--- src/rtl/loader_pkg.sv ---
// loader_pkg: shared state encoding, default sizes and address-limit helper for instr_loader.
package loader_pkg;
    localparam int DEF_DATA_WIDTH    = 32;
    localparam int DEF_ADDRESS_WIDTH = 12;
    localparam int DEF_FIFO_DEPTH    = 4;

    typedef enum logic [1:0] {IDLE, LOAD, DRAIN, DONE} state_t;

    function automatic logic [31:0] last_addr(input int aw);
        return (32'd1 << aw) - 32'd1;
    endfunction
endpackage

--- src/rtl/instr_fifo.sv ---
// instr_fifo: synchronous FIFO with registered occupancy and combinational head output.
module instr_fifo #(
    parameter int WIDTH = 33,
    parameter int DEPTH = 4
) (
    input  logic             clk,
    input  logic             reset,
    input  logic             push,
    input  logic             pop,
    input  logic [WIDTH-1:0] din,
    output logic [WIDTH-1:0] dout,
    output logic             full,
    output logic             empty
);
    localparam int PW = $clog2(DEPTH);

    logic [WIDTH-1:0] mem [DEPTH];
    logic [PW-1:0]    wp, rp;
    logic [PW:0]      cnt;

    always_ff @(posedge clk or negedge reset) begin
        if (!reset) begin
            wp  <= '0;
            rp  <= '0;
            cnt <= '0;
        end else begin
            if (push) wp <= wp + PW'(1);
            if (pop) rp <= rp + PW'(1);
            cnt <= cnt + (PW+1)'(push) - (PW+1)'(pop);
        end
    end

    always_ff @(posedge clk) begin
        if (push) mem[wp] <= din;
    end

    assign dout  = mem[rp];
    assign full  = cnt == (PW+1)'(DEPTH);
    assign empty = cnt == '0;
endmodule

--- src/rtl/instr_loader.sv ---
// instr_loader: streams a program into the processor instruction RAM while holding it in reset.
// Optional INSTR_LOADER_CHECKSUM_EN adds a running XOR of written words on load_checksum.
module instr_loader
    import loader_pkg::*;
#(
    parameter int DATA_WIDTH    = DEF_DATA_WIDTH,
    parameter int ADDRESS_WIDTH = DEF_ADDRESS_WIDTH,
    parameter int FIFO_DEPTH    = DEF_FIFO_DEPTH
) (
    input  logic                     clk,
    input  logic                     reset,
    input  logic                     load_start,
    input  logic [ADDRESS_WIDTH-1:0] load_base_addr,
    input  logic                     s_valid,
    input  logic [DATA_WIDTH-1:0]    s_data,
    input  logic                     s_last,
    output logic                     s_ready,
    output logic [ADDRESS_WIDTH-1:0] ram_init_wadrs,
    output logic [DATA_WIDTH-1:0]    ram_write_instruction,
    output logic                     ram_we,
    output logic                     initialize_instructions,
    output logic                     proc_reset,
    output logic                     load_done,
    output logic [ADDRESS_WIDTH:0]   load_count,
`ifdef INSTR_LOADER_CHECKSUM_EN
    output logic [DATA_WIDTH-1:0]    load_checksum,
`endif
    output logic                     load_overflow
);
    localparam logic [ADDRESS_WIDTH:0] LIMIT = (ADDRESS_WIDTH+1)'(last_addr(ADDRESS_WIDTH));

    state_t                 state, next_state;
    logic [ADDRESS_WIDTH:0] ptr, cnt;
    logic                   loaded, ovf, active, push, pop, exhausted, write, f_full, f_empty;
    logic [DATA_WIDTH:0]    f_dout;
`ifdef INSTR_LOADER_CHECKSUM_EN
    logic [DATA_WIDTH-1:0]  csum;
    assign load_checksum = csum;
`endif

    instr_fifo #(.WIDTH(DATA_WIDTH+1), .DEPTH(FIFO_DEPTH)) u_fifo (
        .clk   (clk),
        .reset (reset),
        .push  (push),
        .pop   (pop),
        .din   ({s_last, s_data}),
        .dout  (f_dout),
        .full  (f_full),
        .empty (f_empty)
    );

    assign active    = state == LOAD || state == DRAIN;
    assign s_ready   = state == LOAD && !f_full;
    assign push      = s_valid && s_ready;
    assign pop       = active && !f_empty;
    // ptr carries one extra bit so stepping past the last address is visible without wrapping
    assign exhausted = ptr > LIMIT;
    assign write     = pop && !exhausted;

    always_comb begin
        next_state = state == IDLE  ? (load_start ? LOAD : IDLE) :
                     state == LOAD  ? ((push && s_last) ? DRAIN : LOAD) :
                     state == DRAIN ? ((pop && f_dout[DATA_WIDTH]) ? DONE : DRAIN) : IDLE;
    end

    always_ff @(posedge clk or negedge reset) begin
        if (!reset) begin
            state  <= IDLE;
            ptr    <= '0;
            cnt    <= '0;
            loaded <= 1'b0;
            ovf    <= 1'b0;
`ifdef INSTR_LOADER_CHECKSUM_EN
            csum   <= '0;
`endif
        end else begin
            state <= next_state;
            if (state == DONE) loaded <= 1'b1;
            if (state == IDLE && load_start) begin
                ptr <= {1'b0, load_base_addr};
                cnt <= '0;
                ovf <= 1'b0;
`ifdef INSTR_LOADER_CHECKSUM_EN
                csum <= '0;
`endif
            end else if (pop && exhausted) begin
                ovf <= 1'b1;
            end else if (write) begin
                ptr <= ptr + (ADDRESS_WIDTH+1)'(1);
                cnt <= cnt + (ADDRESS_WIDTH+1)'(1);
`ifdef INSTR_LOADER_CHECKSUM_EN
                csum <= csum ^ f_dout[DATA_WIDTH-1:0];
`endif
            end
        end
    end

    assign ram_we                  = write;
    assign ram_init_wadrs          = ptr[ADDRESS_WIDTH-1:0];
    assign ram_write_instruction   = write ? f_dout[DATA_WIDTH-1:0] : '0;
    assign initialize_instructions = active;
    assign proc_reset              = state != IDLE || !loaded || load_start;
    assign load_done               = state == DONE;
    assign load_count              = cnt;
    assign load_overflow           = ovf;
endmodule
--- config.mk ---
export PLATFORM = ihp-sg13g2
export DESIGN_NAME = instr_loader
export DESIGN_NICKNAME = d
export VERILOG_FILES = /design/src/rtl/loader_pkg.sv /design/src/rtl/instr_fifo.sv /design/src/rtl/instr_loader.sv
export SDC_FILE = /design/constraint.sdc
export NUM_CORES = 1
export LEC_CHECK = 0
export BUFFER_PORTS_ARGS = -buffer_cell sg13g2_buf_1
export CORE_ASPECT_RATIO = 0.7
export CORE_MARGIN = 20
export CORE_UTILIZATION = 50
export DETAILED_ROUTE_END_ITERATION = 10
export GPL_TIMING_DRIVEN = 0
export PLACE_DENSITY = 0.68
export SYNTH_ARGS = -nofsm -noshare
export SYNTH_HDL_FRONTEND = slang
export SYNTH_SLANG_ARGS = --single-unit
--- constraint.sdc ---
create_clock -name clk -period 2.26 [get_ports clk]
set_input_delay 0.339 -clock clk [delete_from_list [all_inputs] [get_ports clk]]
set_output_delay 0.339 -clock clk [all_outputs]
set_load 0.02 [all_outputs]
==> results of run 1 <==
-- tightest hold or removal path: cells and delay by family --
family          cells  cell delay [ns]
compound gates      1             0.05
simple gates        1             0.03
buf+inv             1             0.05
-- metal layers --
| metal | share of wire (%) | track usage, % |
|---|---|---|
| Metal2 | 55 | 21.1 |
| Metal3 | 44 | 13.3 |
| Metal4 | 0.72 | 0 |
| Metal5 | 0 | 0 |
-- repair_timing --
action / 4_1_cts / 5_1_grt
pin swaps: 1 / 0
setup buffers: 1 / 0
endpoints found under the setup margin: 26 / 26
gates resized for setup: 0 / 6
hold endpoints to repair: 0 / 0
-- cells in the final DEF, fill, tap and decap left out, types with 6 or more instances in the layout --
cell	count
a21oi_1	21
and2_1	37
buf_1	168
buf_16	16
buf_2	12
buf_8	50
dfrbpq_1	169
inv_1	31
mux2_1	136
mux4_1	33
nand2_1	20
nand3_1	12
nand3b_1	6
nand4_1	14
nor2_1	16
nor3_1	6
o21ai_1	18
or3_1	8
tiehi	132
xnor2_1	8
-- metrics by stage --
step	instances	hold slack [ns]	util, %	power (mW)
5_1_grt	948	0.123	64.1	13.8
2_1_floorplan	742	0.274	-	9.14
6_report	948	0.138	64.1	13.3
4_1_cts	948	0.117	64.1	13.4
3_3_place_gp	853	0.290	57.7	9.97
3_5_place_dp	889	0.306	58.6	10.2
-- how the worst min path moves through the flow --
stage                                 start       endpoint  slack, ns  cells past startpoint
after CTS                 load_base_addr[4]         ptr[4]       0.12                      3
after global routing      load_base_addr[4]         ptr[4]       0.12                      3
after global placement        u_fifo.cnt[2]  u_fifo.cnt[2]       0.29                      2
after detailed placement      u_fifo.cnt[2]  u_fifo.cnt[2]       0.31                      2
final                     load_base_addr[4]         ptr[4]       0.14                      3
after floorplan               u_fifo.cnt[2]  u_fifo.cnt[2]       0.27                      2
-- area by class of cell --
type                       count  area [um2]  share of cell area, %
buffer                        54         717                   3.90
clock buffer                  49        1500                   8.19
clock inverter                 9        49.0                  0.267
inverter                      24         149                  0.810
multi-input combinational    363        5640                   30.7
sequential                   169        8280                   45.1
tie                          132         958                   5.21
timing repair buffer         148        1090                   5.90
-- where the power goes --
part	switching [mW]	internal [mW]
clock network	0.989	2.11
logic	1.66	2.10
registers	0.514	5.91
total	3.16	10.1
-- sequential cells by signal (all words and copies together), names as in the netlist --
register / count
u_fifo.mem: 132
u_fifo.wp: 2
load_count: 13
ptr: 13
load_overflow: 1
u_fifo.cnt: 3
loaded: 1
u_fifo.rp: 2
state: 2
-- cell families after synthesis --
family,Yosys count,share of synthesized area (%)
buffers and inverters,78,5.85
other,1,0.0491
and+or+nand+nor,139,9.04
AOI/OAI and AO/OA,46,2.99
muxes,169,25.2
xor gates and xnor gates,9,0.883
DFF,169,56.0
==> summary.txt, run 1 <==
Run status
  – Status: complete, but fails checks
  – Failing checks: max-fanout violations

Worst setup path
  – Worst Setup Start Kind: flip-flop
  – Slowest-stage cell, CP: or3_1
  – WP buf/inv: 7
  – R2R Setup Slk: 0.51 ns
  – CP Capture Type: output port
  – Reg2reg end: u_fifo.mem[0][30]
  – Stages on worst setup path: 10
  – CP cell instances: buf_8 -> buf_1 -> xnor2_1 -> or3_1 -> buf_8 -> inv_8 -> buf_8 -> buf_2 -> and2_1 -> buf_1
  – Crit path kind: reg -> out
  – R2r worst-path depth: 9
  – Critical path origin: state[1]
  – Most frequent CP cell: buf_8
  – CP endpoint: ram_write_instruction[0]
  – Worst R2R Start: state[1]
  – Crit-path max FO: 8
  – Arrival @ worst endpoint: 1.75 ns
  – CP top delay family: buffers and inverters
  – Req. time, crit path: 1.92 ns
  – Max incr delay on CP: 0.19 ns

Synth
  – Share of the synthesized area in the top cell type: 56.0%
  – Yosys synthesis warning count: 1
  – Sequential share of the synthesized area: 56.0%
  – Commonest cells in the netlist: dfrbpq_1, mux2_1, and2_1, mux4_1, buf_1
  – Cell taking the most area after synthesis: dfrbpq_1
  – Dominant cell by count in the synthesized netlist: dfrbpq_1
  – Synth top area cells: dfrbpq_1, mux2_1, mux4_1
  – Post-synthesis cell type count: 34
  – Syn Inst Count: 611
  – Synth Area per Inst: 24.2 um2
  – Post-Syn Area: 0.0148 mm2
  – Most used DFF post-synth: dfrbpq_1
  – Flops & latches, synth: 169

Route
  – DR iter-0 viols: 227
  – Vias/cell: 5.72
  – First-pass DRT Iterations: 4
  – Final wirelength: 28300 um
  – WL Metal4: 204 um
  – Via count: 5426
  – Routed length on Metal2: 15500 um
  – DRC: 0
  – Antenna viol nets, final: 0
  – WL/cell: 29.8 um
  – Wire length on Metal3: 12600 um

Clocking
  – Hold buffers post-CTS: 0
  – CTS Root Cell: buf_8
  – Num CTS Buffers: 49
  – H-tree lvl count: 5
  – Max Root-Sink Buffers: 3
  – CTS tree: done
  – Clock Latency Late Sink: 0.37 ns
  – Clk slew on worst S/H paths: 0.03 ns
  – CTS Sinks: 169

Placement
  – RD Place Congestion: 0.523
  – Place WS: 0.289 ns
  – Port Buf Inserts: 111
  – Detail Placement HPWL: 21400 um
  – Placed inst area: 0.0168 mm2

Timing
  – Setup TNS: 0 ns
  – Slew @ Worst Pin: 0.451 ns
  – Fmax: 478 MHz
  – Final hold vios: 0
  – Fin crit share: 92.6%
  – Pins over their fanout limit: 1
  – RSZ-0062 raised after global routing: no
  – Final Max Slew Viols: 0
  – Max Clock Skew: 0.00996 ns
  – Worst slew margin: 82.0%
  – Final Worst Setup Slack: 0.167 ns
  – Crit path time final: 2.09 ns
  – # setup viols final: 0

Pwr
  – Static Leak: 779 nW
  – PD cells: 723 mW/mm2
  – Maximum vdd drop: 0.0203 V

Floorplan
  – Die ar.: 0.0452 mm2
  – Io pins: 112
  – Starting Density: 51.6%
  – Die Ht: 184 um
  – Row Count: 37
  – Die Wd: 246 um
  – # Taps: 0
  – Core area: 0.0287 mm2

Finish
  – Share of layout cells above drive strength 1: 9.28%
  – Synth-to-Final Area Change: 24.3%
  – Nets@finish: 990
  – Final instance area: 0.0184 mm2
  – Layout filler cell count: 1359
  – N_diodes: 0

Global route
  – Global-route usage over all layers: 8.37%
  – Global-route wire length before repair: 43100 um
  – GRT overflow: 0
  – Initial antenna violation count: 0
  – Vias in the first global route: 6012
  – Largest net degree at the start of global routing: 17

Flow run
  – Max-Cap Viols: 0

Min path
  – HP Class: in -> reg
(Power assumes the default switching activity.)
==> run 2, diff against run 1 <==
Settings changed: SYNTH_HIERARCHICAL from default to 1.
==> run 2 against run 1 <==
Compared with the run above:
- the run still ends with max-fanout violations unresolved
- die area up 0.63%
- clock skew down 0.0019 ns
- first-iteration DRC count down 3.1%
- register-to-register slack worse by 0.25 ns
- non-clock buffer count down 8
- via count down 3.6%
- worst setup slack worse by 0.0065 ns
- synthesized cell count down 3.4%
- wire length down 3.5%
- critical endpoint is now ram_write_instruction[19]
- highest routed layer unchanged
==> summary.txt, run 2 <==
Global route
  – Global-route wire length before repair: 42400 um
  – Vias in the first global route: 5858
  – GRT overflow: 0
  – Metal2 Usage GRT: 19.5%
  – GR peak layer: Metal2
  – Global-route usage over all layers: 8.11%
  – Largest net degree at the start of global routing: 17
  – Metal4 usage: 0%
  – Initial antenna violation count: 0
  – Grt Metal3 use: 13.6%

Pwr
  – Flop pwr share: 55.8%
  – Int Pwr: 6.12 mW
  – Static Leak: 777 nW
  – Combinational power share: 1.0%
  – Tot Pwr: 7.16 mW
  – Net Switching: 1.04 mW
  – Clock power frac: 43.2%
  – Switching Fraction: 14.5%
  – Maximum vdd drop: 0.00417 V
  – PD cells: 387 mW/mm2

Clocking
  – Setup bufs post-CTS: 0
  – Num CTS Buffers: 49
  – Max Root-Sink Buffers: 3
  – CTS Root Cell: buf_8
  – H-tree lvl count: 5
  – Clock Latency Late Sink: 0.37 ns
  – CTS tree: done
  – CTS Sinks: 169
  – Clk slew on worst S/H paths: 0.03 ns

Worst setup path
  – Req. time, crit path: 1.92 ns
  – Worst Setup Start Kind: flip-flop
  – Arrival @ worst endpoint: 1.76 ns
  – R2R Setup Slk: 0.26 ns
  – CP Capture Type: output port
  – Crit path kind: reg -> out
  – Crit-path max FO: 8

Finish
  – Post-Route Utilization: 64.2%
  – Most common cell after layout, fill and taps aside: dfrbpq_1
  – Most frequent cells in the layout: dfrbpq_1, buf_1, mux2_1, tiehi, buf_8
  – Synth-to-Final Area Change: 24.1%
  – Max reg flops: 132
  – Finished Layout Cells: 925
  – Share of layout cells above drive strength 1: 10.2%
  – Most flops, register: u_fifo/mem
  – Final instance area: 0.0185 mm2
  – Register Area: 0.00828 mm2
  – Area taken by multi-input logic gates: 0.00562 mm2
  – N_diodes: 0
  – Nets@finish: 967
  – Layout filler cell count: 1346

Floorplan
  – Io pins: 112
  – Starting Density: 51.7%
  – Row Count: 37
  – Die Ht: 184 um
  – Die ar.: 0.0454 mm2
  – Die Wd: 246 um
  – Core area: 0.0288 mm2
  – # Taps: 0

Synth
  – Most used DFF post-synth: dfrbpq_1
  – Sequential share of the synthesized area: 55.6%
  – Syn Inst Count: 590
  – Post-synthesis cell type count: 35
  – Post-Syn Area: 0.0149 mm2
  – Share of the synthesized area in the top cell type: 55.6%
  – Synth top area cells: dfrbpq_1, mux2_1, mux4_1
  – Commonest cells in the netlist: dfrbpq_1, mux2_1, and2_1, mux4_1, nor2_1
  – Yosys synthesis warning count: 4
  – Flops & latches, synth: 169
  – Cell taking the most area after synthesis: dfrbpq_1
  – Dominant cell by count in the synthesized netlist: dfrbpq_1
  – Synth Area per Inst: 25.3 um2

Timing
  – Max Clock Skew: 0.00809 ns
  – Pins over their fanout limit: 1
  – Fmax: 476 MHz
  – Slew @ Worst Pin: 0.458 ns
  – Worst slew margin: 81.7%
  – Hold Slack: 0.122 ns
  – Final hold vios: 0
  – RSZ-0062 raised after global routing: no
  – Setup TNS: 0 ns
  – Final Max Slew Viols: 0
  – # setup viols final: 0
  – Crit path time final: 2.10 ns
  – Fin crit share: 92.9%
  – Final Worst Setup Slack: 0.161 ns

Placement
  – Place WS: 0.144 ns
  – Placed inst area: 0.0169 mm2
  – Placed Cells incl. Taps: 867
  – Detail Placement HPWL: 20600 um
  – RD Place Congestion: 0.525
  – Port Buf Inserts: 111

Route
  – Via count: 5229
  – Antenna viol nets, final: 0
  – First-pass DRT Iterations: 4
  – DR iter-0 viols: 220
  – WL/cell: 29.5 um
  – DRC: 0
  – Vias/cell: 5.65
  – Final wirelength: 27300 um

Flow run
  – Max-Cap Viols: 0

Min path
  – HP Class: in -> reg

Run status
  – Failing checks: max-fanout violations
  – Status: complete, but fails checks
==> run 2: cell types whose count changed in the layout (fill, tap and decap cells not counted), sizes merged, moves of 4 or more <==
cell | before | now
a21oi | 21 | 9
buf | 251 | 243
inv | 33 | 25
o21ai | 18 | 10
nor2 | 16 | 23
or3 | 8 | 2
xor2 | 1 | 7
and2 | 37 | 41
nand3b | 6 | 2
nand4 | 14 | 10
xnor2 | 8 | 12
==> run 2: layout make-up <==
type | instances | area share [%]
flip-flops and latches | 169 | 44.8
multi-input cells | 356 | 30.4
clock buffers | 49 | 8.13
repair buffers | 146 | 5.84
tie cells | 132 | 5.18
plain buffers | 48 | 4.93
inverters | 16 | 0.500
clock inverters | 9 | 0.265
==> run 2: path summary, 6_finish.rpt <==
path / startpoint / to / cells past startpoint
min in group asynchronous: reset / u_fifo/cnt[2] / 2
worst min register to register: load_overflow / load_overflow / 2
worst max register to register: u_fifo/cnt[0] / u_fifo/mem[0][7] / 12
max in group asynchronous: reset / load_count[1] / 3
worst min-delay path: load_base_addr[6] / ptr[6] / 3
worst max-delay path: u_fifo/cnt[0] / ram_write_instruction[19] / 10
==> run 2: metal layers <==
metal   wire length [um]  vias up
Metal5                 0        -
Metal4               234        0
Metal3             12600       54
Metal2             14500     2354
Metal1                 -     2821
==> run 2: power groups by stage <==
stage	registers, mW	clock network (mW)	logic (mW)
floorplan	4.03	0	0.0220
global placement	4.03	0	0.0627
detailed placement	4.03	0	0.0688
CTS	3.99	3.12	0.0691
global route	3.99	3.26	0.0842
finish	3.99	3.09	0.0726
==> run 2: timing repair <==
action	in CTS	in global routing
gates resized for setup	6	3
pin swaps	0	0
hold buffers	0	0
setup endpoints to repair	28	23
==> run 2: kinds of logic (layout without fill, tap and decap cells) <==
kind of cell / count (synthesis) / in the layout / synth area share, %
other: 1 / 132 / 0.0487
AO/OA/AOI/OAI: 24 / 24 / 1.57
AND/OR/NAND/NOR: 142 / 142 / 9.00
flip-flops: 169 / 169 / 55.6
XOR/XNOR: 19 / 19 / 1.85
multiplexers: 171 / 171 / 25.2
buffers and inverters: 64 / 268 / 6.74
==> run 2: worst max-delay path, cell delays in order (launching register included) <==
cell	delay, ns
dfrbpq_1	0.23
nor3_2	0.10
nor2_2	0.10
buf_4	0.15
nand2_2	0.09
inv_2	0.05
buf_4	0.14
buf_1	0.12
buf_2	0.16
and2_1	0.12
buf_1	0.13
==> run 3, diff against run 2 <==
Settings changed: CORE_ASPECT_RATIO 0.7 to default.
==> run 3 against run 2 <==
Compared with the run above:
- the run still ends with max-fanout violations unresolved
- first-iteration DRC count is 6.8% lower
- fmax is 2.4% lower
- non-clock buffer count stayed put
- via count is 0.63% higher
- clock power hardly changed
- critical path depth is 4 lower
- global-route usage is 0.094 points higher
- combinational power is 0.7% higher
- critical endpoint is now ram_write_instruction[13]
- largest cell class unchanged
==> summary.txt, run 3 (synthesized netlist as in run 2, its figures left out) <==
Route
  – Vias/cell: 5.69
  – DR iter-0 viols: 205
  – Via count: 5262
  – First-pass DRT Iterations: 4
  – WL/cell: 29.7 um
  – Final wirelength: 27500 um
  – Top Metal Used: Metal4
  – Antenna viol nets, final: 0
  – Routed length on Metal2: 15400 um
  – Wire length on Metal3: 11800 um
  – DRC: 0
  – WL Metal4: 236 um

Worst setup path
  – CP cell instances: buf_4 -> buf_8 -> buf_1 -> mux4_1 -> and2_1 -> buf_1
  – Crit path kind: reg -> out
  – CP Capture Type: output port
  – R2R Setup Slk: 0.24 ns
  – Slowest-stage cell, CP: buf_1
  – Arrival @ worst endpoint: 1.81 ns
  – Most frequent CP cell: buf_1
  – Worst R2R Start: u_fifo/cnt[0]
  – R2r worst-path depth: 12
  – Worst Setup Start Kind: flip-flop
  – Crit-path max FO: 8
  – Req. time, crit path: 1.92 ns
  – Reg2reg end: u_fifo/mem[0][10]
  – Max incr delay on CP: 0.42 ns

Placement
  – Port Buf Inserts: 111
  – Placed inst area: 0.0169 mm2
  – RD Place Congestion: 0.516
  – Detail Placement HPWL: 21000 um

Timing
  – Pins over their fanout limit: 1
  – RSZ-0062 raised after global routing: no
  – Setup TNS: 0 ns
  – Fmax: 465 MHz
  – Slew @ Worst Pin: 0.538 ns
  – Worst slew margin: 78.6%
  – # setup viols final: 0
  – Crit path time final: 2.15 ns
  – Final Max Slew Viols: 0
  – Fin crit share: 95.1%
  – Final hold vios: 0
  – Max Clock Skew: 0.00413 ns

Pwr
  – Static Leak: 768 nW
  – PD cells: 386 mW/mm2
  – Maximum vdd drop: 0.00455 V
  – Tot Pwr: 7.14 mW

Floorplan
  – Die ar.: 0.0452 mm2
  – Die Ht: 213 um
  – # Taps: 0
  – Row Count: 44
  – Die Wd: 213 um
  – Core area: 0.0287 mm2
  – Starting Density: 52.0%
  – Io pins: 112

Finish
  – Layout filler cell count: 1332
  – Area taken by multi-input logic gates: 0.00562 mm2
  – Most frequent cells in the layout: dfrbpq_1, buf_1, mux2_1, tiehi, buf_8
  – Nets@finish: 967
  – Max reg flops: 132
  – Final instance area: 0.0185 mm2
  – Register Area: 0.00828 mm2
  – Share of layout cells above drive strength 1: 10.2%
  – Synth-to-Final Area Change: 24.2%
  – N_diodes: 0
  – Most flops, register: u_fifo/mem
  – Most common cell after layout, fill and taps aside: dfrbpq_1

Clocking
  – CTS Root Cell: buf_8
  – H-tree lvl count: 5
  – CTS Sinks: 169
  – Clock Latency Late Sink: 0.37 ns
  – Max Root-Sink Buffers: 3
  – Setup bufs post-CTS: 0
  – Num CTS Buffers: 49
  – Clk slew on worst S/H paths: 0.03 ns
  – CTS tree: done

Flow run
  – Max-Cap Viols: 0

Global route
  – Largest net degree at the start of global routing: 17
  – GRT overflow: 0
  – Global-route wire length before repair: 41900 um
  – Global-route usage over all layers: 8.20%
  – Initial antenna violation count: 0
  – Vias in the first global route: 5797

Run status
  – Failing checks: max-fanout violations
  – Status: complete, but fails checks

Min path
  – Hold Path Stages: 3
  – Hold Crit Start: load_base_addr[7]
  – HP Class: in -> reg
  – WHS Endpoint: ptr[7]
[run 3: changes by cell type in the layout (fill, tap and decap cells not counted)]
cell and change:
buf_4 +1, buf_2 -1
[run 3: metrics by stage]
step / worst slack (ns) / hold WS [ns] / std cells / util [%]
2_1_floorplan: 0.777 / 0.269 / 721 / -
3_3_place_gp: 0.409 / 0.282 / 832 / 58.1
3_5_place_dp: 0.106 / 0.292 / 867 / 59.0
4_1_cts: 0.0238 / 0.102 / 925 / 64.5
5_1_grt: 0.00674 / 0.116 / 925 / 64.6
6_report: 0.110 / 0.123 / 925 / 64.6
[run 3: layout make-up]
cell class	count	area share, %
buffer	48	4.93
timing repair buffer	146	5.86
inverter	16	0.500
sequential	169	44.7
tie	132	5.18
clock inverter	9	0.265
clock buffer	49	8.13
multi-input combinational	356	30.4
[run 3: worst max-delay path, delay by kind of cell (launching register included)]
kind / cells / cell delay [ns]
and+or+nand+nor: 1 / 0.10
DFF: 1 / 0.17
buffers and inverters: 4 / 0.82
muxes: 1 / 0.35
[run 3: metal layers]
layer	global-route usage, %	vias to the layer above
Metal3	12.7	54
Metal5	0	-
Metal1	-	2813
Metal2	21.1	2395
Metal4	0.00986	0
[run 3: repair_timing]
item,CTS,global route
setup endpoints to repair,30,23
resized for setup,7,3
hold endpoints to repair,0,0
hold buffers,0,0
[run 3: power by group]
| part | switching (mW) | total (mW) | internal (mW) |
|---|---|---|---|
| clock network | 0.967 | 3.08 | 2.11 |
| registers | 0 | 3.99 | 3.99 |
| logic | 0.0584 | 0.0731 | 0.0146 |
| total | 1.03 | 7.14 | 6.12 |
[run 3: worst max path at each step]
stage / cells past startpoint / startpoint / to
after global placement: 7 / u_fifo/cnt[0] / ram_write_instruction[2]
after CTS: 10 / u_fifo/cnt[0] / ram_write_instruction[12]
after global routing: 10 / u_fifo/cnt[0] / ram_write_instruction[3]
after detailed placement: 10 / u_fifo/cnt[0] / ram_write_instruction[12]
after floorplan: 10 / u_fifo/cnt[0] / u_fifo/mem[0][0]
final: 6 / u_fifo/rp[0] / ram_write_instruction[13]
